<file path="config.mk">
export PLATFORM = ihp-sg13g2
export DESIGN_NAME = cmp_result_accumulator_flat
export DESIGN_NICKNAME = d
export VERILOG_FILES = /design/src/rtl/cmp_pkg.sv /design/src/rtl/cmp_result_accumulator_if.sv /design/src/rtl/cmp_bit_decider.sv /design/src/rtl/cmp_result_accumulator.sv /design/src/flat_wrapper.sv
export SDC_FILE = /design/constraint.sdc
export NUM_CORES = 1
export LEC_CHECK = 0
export ABC_AREA = 1
export CAP_MARGIN = 15
export CORE_AREA = 22 22 85 88
export CTS_BUF_LIST = sg13g2_buf_2 sg13g2_buf_4 sg13g2_buf_8
export CTS_CLUSTER_DIAMETER = 120
export DETAILED_ROUTE_END_ITERATION = 16
export DIE_AREA = 0 0 107 110
export DONT_BUFFER_PORTS = 1
export RECOVER_POWER = 25
export SLEW_MARGIN = 20
export SYNTH_ARGS = -nofsm -noshare
export SYNTH_HDL_FRONTEND = slang
export SYNTH_HIERARCHICAL = 1
export SYNTH_SLANG_ARGS = --single-unit
</file>
<file path="constraint.sdc">
create_clock -name clk_in -period 2 [get_ports clk_in]
set_input_delay 0.4 -clock clk_in [delete_from_list [all_inputs] [get_ports clk_in]]
set_output_delay 0.4 -clock clk_in [all_outputs]
set_load 0.01 [all_outputs]
</file>
<file path="src/rtl/cmp_pkg.sv">
// Shared types for the word comparator accumulator: FSM states, beat classes
// and the one-hot relation encoding used on the {g,e,l} outputs.
package cmp_pkg;
    typedef enum logic [1:0] {
        S_IDLE  = 2'd0,
        S_ACCUM = 2'd1,
        S_HOLD  = 2'd2
    } state_e;

    typedef enum logic [1:0] {
        BEAT_EQ  = 2'd0,
        BEAT_GT  = 2'd1,
        BEAT_LT  = 2'd2,
        BEAT_ERR = 2'd3
    } beat_e;

    localparam logic [2:0] REL_GT   = 3'b100;
    localparam logic [2:0] REL_EQ   = 3'b010;
    localparam logic [2:0] REL_LT   = 3'b001;
    localparam logic [2:0] REL_NONE = 3'b000;
endpackage

</file>
<file path="src/rtl/cmp_result_accumulator_if.sv">
// Beat input, result handshake and status signals of the accumulator.
interface cmp_result_accumulator_if;
    logic start_in;
    logic bit_valid_in;
    logic g_in;
    logic e_in;
    logic l_in;
    logic res_ready_in;
    logic bit_ready_out;
    logic g_out;
    logic e_out;
    logic l_out;
    logic done_out;
    logic err_out;

    modport slave (
        input  start_in, bit_valid_in, g_in, e_in, l_in, res_ready_in,
        output bit_ready_out, g_out, e_out, l_out, done_out, err_out
    );

    modport master (
        output start_in, bit_valid_in, g_in, e_in, l_in, res_ready_in,
        input  bit_ready_out, g_out, e_out, l_out, done_out, err_out
    );
endinterface

</file>
<file path="src/rtl/cmp_bit_decider.sv">
// Classifies one slice beat; anything that is not exactly one-hot is an error.
module cmp_bit_decider
    import cmp_pkg::*;
(
    input  logic  g_i,
    input  logic  e_i,
    input  logic  l_i,
    output beat_e cls_o
);
    always_comb begin
        case ({g_i, e_i, l_i})
            REL_GT:  cls_o = BEAT_GT;
            REL_EQ:  cls_o = BEAT_EQ;
            REL_LT:  cls_o = BEAT_LT;
            default: cls_o = BEAT_ERR;
        endcase
    end
endmodule

</file>
<file path="src/rtl/cmp_result_accumulator.sv">
// Folds MSB-first per-bit relation beats into a word relation; the first
// deciding beat wins and the result is held until the consumer takes it.
module cmp_result_accumulator
    import cmp_pkg::*;
#(
    parameter int WIDTH = 8
) (
    input  logic                     clk_in,
    input  logic                     rst_in,
    cmp_result_accumulator_if.slave  bus
);
    localparam int CW = $clog2(WIDTH + 1);

    state_e          state_q, state_d;
    logic [CW-1:0]   cnt_q, cnt_d;
    logic            decided_q, decided_d;
    logic [2:0]      rel_q, rel_d;
    logic            err_q, err_d;
    logic            rdy_q, rdy_d;
    logic            done_q, done_d;
    logic [2:0]      res_q, res_d;
    beat_e           cls;
    logic            restart;
    logic            accept;

    cmp_bit_decider u_decider (
        .g_i   (bus.g_in),
        .e_i   (bus.e_in),
        .l_i   (bus.l_in),
        .cls_o (cls)
    );

    // A start in HOLD only counts when the pending result is taken in the same cycle.
    assign restart = bus.start_in & ((state_q == S_IDLE) | (state_q == S_ACCUM) |
                                     ((state_q == S_HOLD) & bus.res_ready_in));
    assign accept  = bus.bit_valid_in & rdy_q & (state_q == S_ACCUM);

    always_comb begin
        state_d   = state_q;
        cnt_d     = cnt_q;
        decided_d = decided_q;
        rel_d     = rel_q;
        err_d     = err_q;
        if (restart) begin
            state_d   = S_ACCUM;
            cnt_d     = CW'(WIDTH);
            decided_d = 1'b0;
            rel_d     = REL_EQ;
            err_d     = 1'b0;
        end else begin
            case (state_q)
                S_ACCUM: begin
                    if (accept) begin
                        cnt_d = (cnt_q == '0) ? cnt_q : cnt_q - CW'(1);
                        case (cls)
                            BEAT_GT: if (!decided_q) begin rel_d = REL_GT; decided_d = 1'b1; end
                            BEAT_LT: if (!decided_q) begin rel_d = REL_LT; decided_d = 1'b1; end
                            BEAT_ERR: err_d = 1'b1;
                            default: ;
                        endcase
                        if (cnt_q <= CW'(1)) state_d = S_HOLD;
                    end
                end
                S_HOLD:  if (bus.res_ready_in) state_d = S_IDLE;
                S_IDLE:  ;
                default: state_d = S_IDLE;
            endcase
        end
        rdy_d  = (state_d == S_ACCUM);
        done_d = (state_d == S_HOLD);
        res_d  = (state_d == S_HOLD) ? rel_d : REL_NONE;
    end

    always_ff @(posedge clk_in or posedge rst_in) begin
        if (rst_in) begin
            state_q   <= S_IDLE;
            cnt_q     <= '0;
            decided_q <= 1'b0;
            rel_q     <= REL_NONE;
            err_q     <= 1'b0;
            rdy_q     <= 1'b0;
            done_q    <= 1'b0;
            res_q     <= REL_NONE;
        end else begin
            state_q   <= state_d;
            cnt_q     <= cnt_d;
            decided_q <= decided_d;
            rel_q     <= rel_d;
            err_q     <= err_d;
            rdy_q     <= rdy_d;
            done_q    <= done_d;
            res_q     <= res_d;
        end
    end

    assign bus.bit_ready_out = rdy_q;
    assign bus.done_out      = done_q;
    assign bus.err_out       = err_q;
    assign bus.g_out         = res_q[2];
    assign bus.e_out         = res_q[1];
    assign bus.l_out         = res_q[0];
endmodule
</file>
<file path="src/flat_wrapper.sv">
// flat-port wrapper written by rule: the top's interface ports become plain ports
module cmp_result_accumulator_flat import cmp_pkg::*;
#(
    parameter int WIDTH = 8
)
  (clk_in, rst_in, bus_start_in, bus_bit_valid_in, bus_g_in, bus_e_in, bus_l_in, bus_res_ready_in, bus_bit_ready_out, bus_g_out, bus_e_out, bus_l_out, bus_done_out, bus_err_out);
  cmp_result_accumulator_if bus_i ();
  input  logic clk_in;
  input  logic rst_in;
  input wire logic [$bits(bus_i.start_in)-1:0] bus_start_in;
  input wire logic [$bits(bus_i.bit_valid_in)-1:0] bus_bit_valid_in;
  input wire logic [$bits(bus_i.g_in)-1:0] bus_g_in;
  input wire logic [$bits(bus_i.e_in)-1:0] bus_e_in;
  input wire logic [$bits(bus_i.l_in)-1:0] bus_l_in;
  input wire logic [$bits(bus_i.res_ready_in)-1:0] bus_res_ready_in;
  output wire logic [$bits(bus_i.bit_ready_out)-1:0] bus_bit_ready_out;
  output wire logic [$bits(bus_i.g_out)-1:0] bus_g_out;
  output wire logic [$bits(bus_i.e_out)-1:0] bus_e_out;
  output wire logic [$bits(bus_i.l_out)-1:0] bus_l_out;
  output wire logic [$bits(bus_i.done_out)-1:0] bus_done_out;
  output wire logic [$bits(bus_i.err_out)-1:0] bus_err_out;
  assign bus_i.start_in = bus_start_in;
  assign bus_i.bit_valid_in = bus_bit_valid_in;
  assign bus_i.g_in = bus_g_in;
  assign bus_i.e_in = bus_e_in;
  assign bus_i.l_in = bus_l_in;
  assign bus_i.res_ready_in = bus_res_ready_in;
  assign bus_bit_ready_out = bus_i.bit_ready_out;
  assign bus_g_out = bus_i.g_out;
  assign bus_e_out = bus_i.e_out;
  assign bus_l_out = bus_i.l_out;
  assign bus_done_out = bus_i.done_out;
  assign bus_err_out = bus_i.err_out;
  cmp_result_accumulator #(.WIDTH(WIDTH)) u_core (.clk_in(clk_in), .rst_in(rst_in), .bus(bus_i));
endmodule
</file>
==> results_dict.tcl, run 1 <==
set metrics [dict create \
    cts_buffer_depth 2 \
    rr_startpoint "u_core/bus.bit_ready_out$_DFF_PP0_" \
    synth_comb_area_leader "simple AND/OR/NAND/NOR gates" \
    clk_pin_slew_ns 0.08 \
    track_usage_pct 2.453 \
    syn-num-nets 89 \
    end_kind "register" \
    crit_arrival_ns 1.04 \
    synth_compound_area_share_pct 10.14 \
    crit_start "u_core/bus.bit_ready_out$_DFF_PP0_" \
    cts_setup_buffers 0 \
    antenna_found_initial 0 \
    skew_ns 0.007817 \
    drive_above_1_share_pct 14.12 \
    syn2layout_area_growth_pct 2.714 \
    critPathMaxFanout 6 \
    worstPathRequired_ns 2.06 \
    taps 0 \
    synthCells 81 \
    dieArea_sq_um 11770 \
    hold_viol_final 0 \
    crit_chain "nand2_1, nor2b_2, nand4_1, nand2_1, nor3_2" \
    finalWirelength_um 1915 \
    setup_viol 0 \
    slowest_delay_ns 0.28 \
    dpl_worst_slack_ns 0.8914 \
    drc 0 \
    yosysTopAreaCellShare_pct 54.00 \
    synthMuxAreaShare_pct 0 \
    cts.sink_count 14 \
    maxCapViolations 0 \
    synth-warning-count 5 \
    ys_types 19 \
    dp_hpwl_um 1545 \
    start_kind "register" \
    ant_nets 0 \
    place_congestion 0.4635 \
    htree_levels 1 \
    max_slew.worst_pin.slew_ns 0.2227 \
    ys_ff_latch 14 \
    crit_top_cell "nand2_1" \
    via_per_inst 6.000 \
    crit_slowest_cell "dfrbpq_1" \
    start_util_pct 31.43 \
    die_h_um 110 \
    wl_per_cell_um 22.53 \
    rows 17 \
    clk_latency_ns 0.17 \
    holdBufCountCts 0 \
    fin_crit_sh_pct 48.91 \
    status "finished, final reports clean" \
    grt_pass1_vias 521 \
    critPathKind "reg -> reg" \
    drv_fanout 0 \
    p_leak_uw 0.1748 \
    grt-ovfl-total 0 \
    core_area_sq_um 4041 \
    drt_iter0_drc 24 \
    grt_start_max_net_pins 9 \
    ios 14 \
    seq_area_frac_synth_pct 54.00 \
    peakVddDrop_v 0.003253 \
    max-slew-margin-rel_pct 91.12 \
    postCtsResizedCells 0 \
    synth.avg_cell_area_sq_um 15.68 \
    total_power_uw 732.6 \
    cts_tree "done" \
    synthXorXnorAreaFrac_pct 3.429 \
    period_minus_slack_ns 0.9782 \
    root_buffer "buf_2" \
    slew_violations 0 \
    rsz0062_at_grt "no" \
    power_density_nw_per_um2 561.6 \
    grt_pass1_wl_um 3146 \
    io_buffers 0 \
    chipWidth_um 107 \
    cts_buffers 3 \
    antenna_cells 0 \
    hp-class "reg -> reg" \
    setup_ws_ns 1.022 \
    fmax_mhz 1022 \
    nets 95 \
    netlist_area_sq_um 1270 \
    yosys.area_share.simple_pct 26.57 \
    tns_ns 0 \
    vias 510 \
    netlist_top_cells_area "dfrbpq_1 (54%), nand2_1 (8.6%), a21oi_1 (5.7%), inv_1 (3.9%), nand2b_1 (3.6%)" \
    min_from "u_core/rel_q[1]$_DFF_PP0_" \
    yosys.area.top_type "dfrbpq_1" \
    first_pass_iters 3 \
]
[cell families after synthesis]
family,Yosys count
flip-flops,14
buffers and inverters,12
AO/OA/AOI/OAI,13
AND/OR/NAND/NOR,39
XOR/XNOR,3
[area by class of cell]
cell class | instances | area [sq um]
flip-flops and latches | 14 | 685.8
clock buffers | 3 | 27.22
fillers | 273 | 2736
inverters | 12 | 74.39
multi-input cells | 55 | 509.8
repair buffers | 1 | 7.258
[final timing paths]
path | endpoint | slack [ns] | cells after the start
hold reg to reg | u_core/res_q[1]$_DFF_PP0_ | 0.30 | 2
min in group asynchronous | u_core/bus.err_out$_DFFE_PP0P_ | 0.51 | 1
setup / recovery | u_core/res_q[0]$_DFF_PP0_ | 1.02 | 5
max in group asynchronous | u_core/decided_q$_DFFE_PP0P_ | 1.19 | 2
hold / removal | u_core/res_q[1]$_DFF_PP0_ | 0.30 | 2
setup reg to reg | u_core/res_q[0]$_DFF_PP0_ | 1.02 | 5
[flip-flops by register name (all words and copies together), names as in the netlist]
register,flops
u_core/rel_q,3
u_core/cnt_q,4
u_core/state_q,1
u_core/bus.bit_ready_out,1
u_core/res_q,3
u_core/decided_q,1
u_core/bus.err_out,1
[where the power goes]
group	internal [uW]	switching (uW)
combinational	65.4	88.6
sequential	458	37.6
clock	30.2	52.5
[cells in the mapped netlist (all sizes together)]
cell,count
o21ai,3
nor2b,1
nand3,5
a21oi,10
inv,12
nor2,7
nand3b,1
nand4,1
nand2b,5
dfrbpq,14
nand2,15
xor2,1
xnor2,2
nor3,4
[routing by layer]
layer   wire length (um)  up-vias  share of wire [%]  global-route usage (%)
Metal4                 0        0                  0                       0
Metal3               902        0                 47                   4.045
Metal2              1013      231                 53                   5.964
Metal5                 0        -                  0                       0
Metal1                 -      279                  -                       -
[layout by cell type (no fill, tap or decap)]
cell	count
a21oi_2	2
nand2b_1	5
nor3_1	3
buf_2	3
o21ai_1	3
nand2_1	15
xnor2_1	2
nand3b_1	1
nor2b_2	1
inv_4	1
nand4_1	1
inv_1	9
inv_2	2
xor2_1	1
buf_1	1
a21oi_1	8
dfrbpq_1	14
nor2_1	5
nand3_1	5
nor3_2	1
nor2_2	2
[through the flow]
step | std cells | hold WS, ns | cell area [sq um] | utilization, %
final | 85 | 0.2953 | 1305 | 32.29
after global routing | 85 | 0.3144 | 1305 | 32.29
after CTS | 85 | 0.3013 | 1305 | 32.29
after detailed placement | 82 | 0.2811 | 1277 | 31.61
after global placement | 82 | 0.2786 | 1277 | 31.61
after floorplan | 81 | 0.2619 | 1270 | -
[critical path, delay by kind of cell (launching register included)]
| kind | cells | cell delay [ns] |
|---|---|---|
| flops | 1 | 0.28 |
| simple gates | 5 | 0.58 |
Note: power is estimated with default switching activity, not from simulation.
==> inputs of run 2 (changes only) <==
ABC_AREA = 0   (was 1)
clock period = 0.9 ns   (was 2 ns; I/O delays follow)
==> run 2 against run 1 <==
The run now ends with negative setup slack unresolved. Count of clock-buffer cells in the layout is the same. Via count shrank 14%. Die area is the same. Flip-flop and latch count is the same. Critical path depth is the same. Worst hold slack lost 0.13 ns. Global-route usage shrank 0.22 points. Sequential power grew 110%. Sequential share of layout area shrank 1.8 points. Synthesized area shrank 5.6%. Critical path type unchanged. Largest cell class unchanged. Largest power group unchanged.
==> results_dict.tcl, run 2 <==
set metrics [dict create \
    status "finished with violations" \
    violations "negative setup slack" \
    p_sw_uw 304.6 \
    seq_power_share_pct 66.8 \
    chipWidth_um 107 \
    drv_fanout 0 \
    crit_family "simple AND/OR/NAND/NOR gates" \
    skew_ns 0.003584 \
    antenna_found_initial 0 \
    max_slew.worst_pin.slew_ns 0.2065 \
    yosys-top-cells-count "dfrbpq_1 (14), inv_1 (7), nor2_1 (7), nand2b_1 (6), a21oi_1 (5)" \
    taps 0 \
    slew_violations 0 \
    crit_slowest_cell "mux2_1" \
    combPwrFrac_pct 21.2 \
    drt_iter0_drc 21 \
    power_density_nw_per_um2 1126 \
    htree_levels 1 \
    peakVddDrop_v 0.004226 \
    ys_ff_latch 14 \
    ys_types 21 \
    yosysTopAreaCellShare_pct 57.19 \
    drive_above_1_share_pct 22.50 \
    ios 14 \
    most-common-layout-cells "dfrbpq_1 (13), buf_1 (9), inv_1 (7)" \
    ant_nets 0 \
    worstPathRequired_ns 0.96 \
    wl_per_cell_um 21.90 \
    largestRegisters "u_core/cnt_q: 4 flops, u_core/rel_q: 3 flops, u_core/res_q: 3 flops" \
    maxCapViolations 0 \
    setup_ws_ns -0.01918 \
    root_buffer "buf_2" \
    final_core_util_pct 33.54 \
    slowest_delay_ns 0.20 \
    finalNonFillerCells 80 \
    clk_pin_slew_ns 0.08 \
    netlist_area_sq_um 1199 \
    start_kind "register" \
    hp-class "in -> reg" \
    end_kind "register" \
    critPathMaxFanout 4 \
    fin_crit_sh_pct 102.1 \
    track_usage_pct 2.228 \
    grt-ovfl-total 0 \
    final_common_cell "dfrbpq_1" \
    cts_tree "done" \
    p_leak_uw 0.1705 \
    drc 0 \
    synth.most_common_cell "dfrbpq_1" \
    synthCells 65 \
    antenna_cells 0 \
    synth-warning-count 5 \
    via_per_inst 5.463 \
    finalWirelength_um 1752 \
    place_congestion 0.4647 \
    dp_hpwl_um 1423 \
    largest_reg_flops 4 \
    die_h_um 110 \
    crit_arrival_ns 0.98 \
    core_area_sq_um 4041 \
    critPathKind "reg -> reg" \
    syn2layout_area_growth_pct 13.01 \
    clk_latency_ns 0.17 \
    rows 17 \
    tns_ns -0.06647 \
    yosys.area.top_type "dfrbpq_1" \
    path_buf_inv 1 \
    seq_area_frac_synth_pct 57.19 \
    top_register "u_core/cnt_q" \
    pwr-share-clk_pct 12.0 \
    cts_buffer_depth 2 \
    p_int_uw 1222 \
    synthFlopType "dfrbpq_1" \
    first_pass_iters 4 \
    swShare_pct 19.95 \
    rsz0062_at_grt "yes" \
    nets 90 \
    cts.sink_count 14 \
    setup_viol 4 \
    vias 437 \
    grt_pass1_vias 477 \
    dieArea_sq_um 11770 \
    io_buffers 0 \
    grt_start_max_net_pins 9 \
    hold_viol_final 0 \
    max-slew-margin-rel_pct 91.77 \
    netlist_top_cells_area "dfrbpq_1 (57%), nand2b_1 (4.5%), nor2_1 (4.2%), a21oi_1 (3.8%), inv_1 (3.2%)" \
    period_minus_slack_ns 0.9192 \
    cts_buffers 3 \
    syn-num-nets 73 \
    dp_cells 75 \
    start_util_pct 29.68 \
    fmax_mhz 1088 \
    grt_pass1_wl_um 2815 \
    crit_chain "nand3b_1, buf_4, nor3_2, mux2_1, nor2b_1" \
    total_power_uw 1527 \
    synth.avg_cell_area_sq_um 18.45 \
]
==> run 2: cell types whose count changed after synthesis, sizes merged, moves of 2 or more <==
| cell | delta |
|---|---|
| inv | -5 |
| mux2 | +3 |
| buf | +2 |
| a21o | +2 |
| nor2b | +3 |
| nand2 | -15 |
| o21ai | -2 |
| a21oi | -5 |
| nand2b | +3 |
| nand3 | -4 |
==> run 2: power by group through the flow <==
| stage | clock (uW) | combinational (uW) | sequential [uW] |
|---|---|---|---|
| 3_3_place_gp | 0 | 297 | 1030 |
| 3_5_place_dp | 0 | 305 | 1030 |
| 6_report | 184 | 323 | 1020 |
| 5_1_grt | 211 | 359 | 1030 |
| 2_1_floorplan | 0 | 227 | 1030 |
| 4_1_cts | 191 | 318 | 1020 |
==> run 2: layer usage <==
| layer | wire, um | up-vias | part of all wire, % | global-route usage [%] |
|---|---|---|---|---|
| Metal5 | 0 | - | 0 | 0 |
| Metal2 | 941 | 183 | 54 | 5.474 |
| Metal3 | 810 | 0 | 46 | 3.631 |
| Metal4 | 0 | 0 | 0 | 0 |
| Metal1 | - | 254 | - | - |
==> run 2: layout make-up <==
class | count | area, sq um
Timing Repair Buffer | 14 | 130.6
Multi-Input combinational cell | 42 | 471.7
Sequential cell | 14 | 687.7
Inverter | 7 | 38.10
Clock buffer | 3 | 27.22
Fill cell | 283 | 2685
==> run 2: repair_timing <==
item,4_1_cts,5_1_grt
gates resized for setup,1,6
setup endpoints to repair,4,13
hold buffers,0,0
cloned,0,0
pin swaps,1,4
setup buffers,2,0
==> run 2: logic make-up after synthesis <==
| group | synth area share [%] |
|---|---|
| simple gates | 22.84 |
| buf+inv | 4.992 |
| compound gates | 6.657 |
| xor+xnor | 3.631 |
| mux | 4.690 |
| flops | 57.19 |
==> run 2: worst register-to-register path, stage by stage (launching register included) <==
cell,delay [ns]
dfrbpq_1,0.19
nand3b_1,0.11
buf_4,0.10
nor3_2,0.13
mux2_1,0.20
nor2b_1,0.08
==> run 2: worst paths after layout <==
check,endpoint,slack [ns],depth (start not counted),startpoint
max,u_core/rel_q[0]$_DFF_PP0_,-0.02,5,u_core/state_q[1]$_DFF_PP0_
min,u_core/bus.bit_ready_out$_DFF_PP0_,0.17,2,bus_bit_valid_in
max reg2reg,u_core/rel_q[0]$_DFF_PP0_,-0.02,5,u_core/state_q[1]$_DFF_PP0_
min reg2reg,u_core/res_q[1]$_DFF_PP0_,0.30,2,u_core/rel_q[1]$_DFF_PP0_
max in group asynchronous,u_core/cnt_q[0]$_DFFE_PP0P_,0.47,2,rst_in
min in group asynchronous,u_core/bus.err_out$_DFFE_PP0P_,0.31,1,rst_in
==> run 2: stage by stage <==
stage	hold WS, ns	worst slack [ns]	cell area (sq um)
floorplan	0.2633	-0.06762	1199
global placement	0.2738	-0.06278	1290
detailed placement	0.2755	-0.08967	1290
CTS	0.1669	-0.02313	1334
global route	0.1701	-0.08358	1355
finish	0.1660	-0.01918	1355
==> inputs of run 3 (changes only) <==
clock period = 1.15 ns   (was 0.9 ns; I/O delays follow)
==> run 3 against run 2 <==
The run now ends clean. Wire length is 2.3% lower. Clock power fell by 21%. Critical path depth is 1 lower. Worst hold slack better by 0.040 ns. Die area did not move. Total power down 24%. Count of clock-buffer cells in the layout unchanged. Register-to-register slack gained 0.18 ns. Combinational power is 33% lower. Clock skew grew 0.0050 ns. Sequential power down 22%. Setup slack better by 0.18 ns. Highest routed layer unchanged.
==> results_dict.tcl, run 3 (synthesis gave the netlist of run 2 again) <==
set metrics [dict create \
    clk_latency_ns 0.18 \
    nets 83 \
    track_usage_pct 2.192 \
    die_h_um 110 \
    cts.sink_count 14 \
    wl_per_cell_um 23.45 \
    maxCapViolations 0 \
    top_register "u_core/cnt_q" \
    max-slew-margin-rel_pct 91.67 \
    final_common_cell "dfrbpq_1" \
    swShare_pct 19.72 \
    hp-class "in -> reg" \
    p_leak_uw 0.1767 \
    grt-ovfl-total 0 \
    drive_above_1_share_pct 12.33 \
    critPathMaxFanout 5 \
    first_pass_iters 4 \
    grt_pass1_wl_um 2793 \
    largestRegisters "u_core/cnt_q: 4 flops, u_core/rel_q: 3 flops, u_core/res_q: 3 flops" \
    wl_metal2_um 886 \
    peakVddDrop_v 0.003576 \
    hold_viol_final 0 \
    grt_pass1_vias 474 \
    holdBufCountCts 0 \
    critPathKind "reg -> reg" \
    drv_fanout 0 \
    max_slew.worst_pin.slew_ns 0.2088 \
    via_per_inst 5.849 \
    drc 0 \
    worstPathRequired_ns 1.21 \
    postCtsResizedCells 0 \
    rsz0062_at_grt "no" \
    seq_power_share_pct 68.6 \
    skew_ns 0.008629 \
    tns_ns 0 \
    chipWidth_um 107 \
    cts_buffer_depth 2 \
    fin_crit_sh_pct 86.21 \
    place_area_sq_um 1230 \
    combPwrFrac_pct 18.7 \
    syn2layout_area_growth_pct 4.841 \
    drt_iter0_drc 31 \
    io_buffers 0 \
    status "finished, final reports clean" \
    wl_metal4_um 0 \
    core_area_sq_um 4041 \
    largest_reg_flops 4 \
    cts_tree "done" \
    grt_start_max_net_pins 9 \
    crit_arrival_ns 1.05 \
    slew_violations 0 \
    rows 17 \
    vias 427 \
    antenna_found_initial 0 \
    cts_setup_buffers 0 \
    p_int_uw 929.2 \
    ios 14 \
    period_minus_slack_ns 0.9914 \
    start_kind "register" \
    dieArea_sq_um 11770 \
    dp_hpwl_um 1401 \
    start_util_pct 29.68 \
    most-common-layout-cells "dfrbpq_1 (14), inv_1 (7), nor2_1 (7)" \
    cts_buffers 3 \
    antenna_cells 0 \
    ant_nets 0 \
    fmax_mhz 1009 \
    setup_viol 0 \
    root_buffer "buf_2" \
    power_density_nw_per_um2 920.7 \
    clk_pin_slew_ns 0.08 \
    place_congestion 0.4715 \
    taps 0 \
    wl_metal3_um 825 \
    pwr-share-clk_pct 12.6 \
    finalWirelength_um 1712 \
    p_sw_uw 228.3 \
    htree_levels 1 \
    end_kind "register" \
    design_area_sq_um 1257 \
]
## run 3: metal layers
metal / share of wire [%] / vias to the layer above / GRT usage (%)
Metal5: 0 / - / 0
Metal4: 0 / 0 / 0
Metal3: 48 / 0 / 3.758
Metal2: 52 / 191 / 5.147
Metal1: - / 236 / -
## run 3: stage by stage
step / std cells / worst slack (ns) / hold WS (ns) / util [%] / power (uW)
after global placement: 70 / 0.09531 / 0.2910 / 30.44 / 1022
final: 73 / 0.1586 / 0.2056 / 31.12 / 1158
after global routing: 73 / 0.06600 / 0.2099 / 31.12 / 1210
after floorplan: 65 / 0.1324 / 0.2633 / - / 983.7
after CTS: 73 / 0.1512 / 0.2055 / 31.12 / 1165
after detailed placement: 70 / 0.06685 / 0.2805 / 30.44 / 1028
## run 3: power by group through the flow
stage                     combinational (uW)  sequential (uW)  clock (uW)
after global routing                     243              800         168
after global placement                   215              807           0
after floorplan                          178              806           0
after CTS                                220              794         151
final                                    217              795         146
after detailed placement                 219              808           0
## run 3: critical path: stages (launching register included)
cell	delay, ns
dfrbpq_1	0.20
nand3b_1	0.22
nor3_2	0.18
mux2_2	0.22
nor2_1	0.05
## run 3: path summary, 6_finish.rpt
kind / endpoint / cells after the start / start / slack (ns)
worst min-delay path: u_core/bus.bit_ready_out$_DFF_PP0_ / 2 / bus_bit_valid_in / 0.21
worst max-delay path: u_core/res_q[2]$_DFF_PP0_ / 4 / u_core/state_q[1]$_DFF_PP0_ / 0.16
worst max register to register: u_core/res_q[2]$_DFF_PP0_ / 4 / u_core/state_q[1]$_DFF_PP0_ / 0.16
worst min register to register: u_core/res_q[1]$_DFF_PP0_ / 2 / u_core/rel_q[1]$_DFF_PP0_ / 0.31
min in group asynchronous: u_core/bus.err_out$_DFFE_PP0P_ / 1 / rst_in / 0.24
max in group asynchronous: u_core/cnt_q[2]$_DFFE_PP0P_ / 2 / rst_in / 0.68
## run 3: cell type report
cell class	count	area (sq um)
Fill cell	277	2783
Timing Repair Buffer	7	52.62
Multi-Input combinational cell	42	453.6
Inverter	7	38.10
Sequential cell	14	685.8
Clock buffer	3	27.22
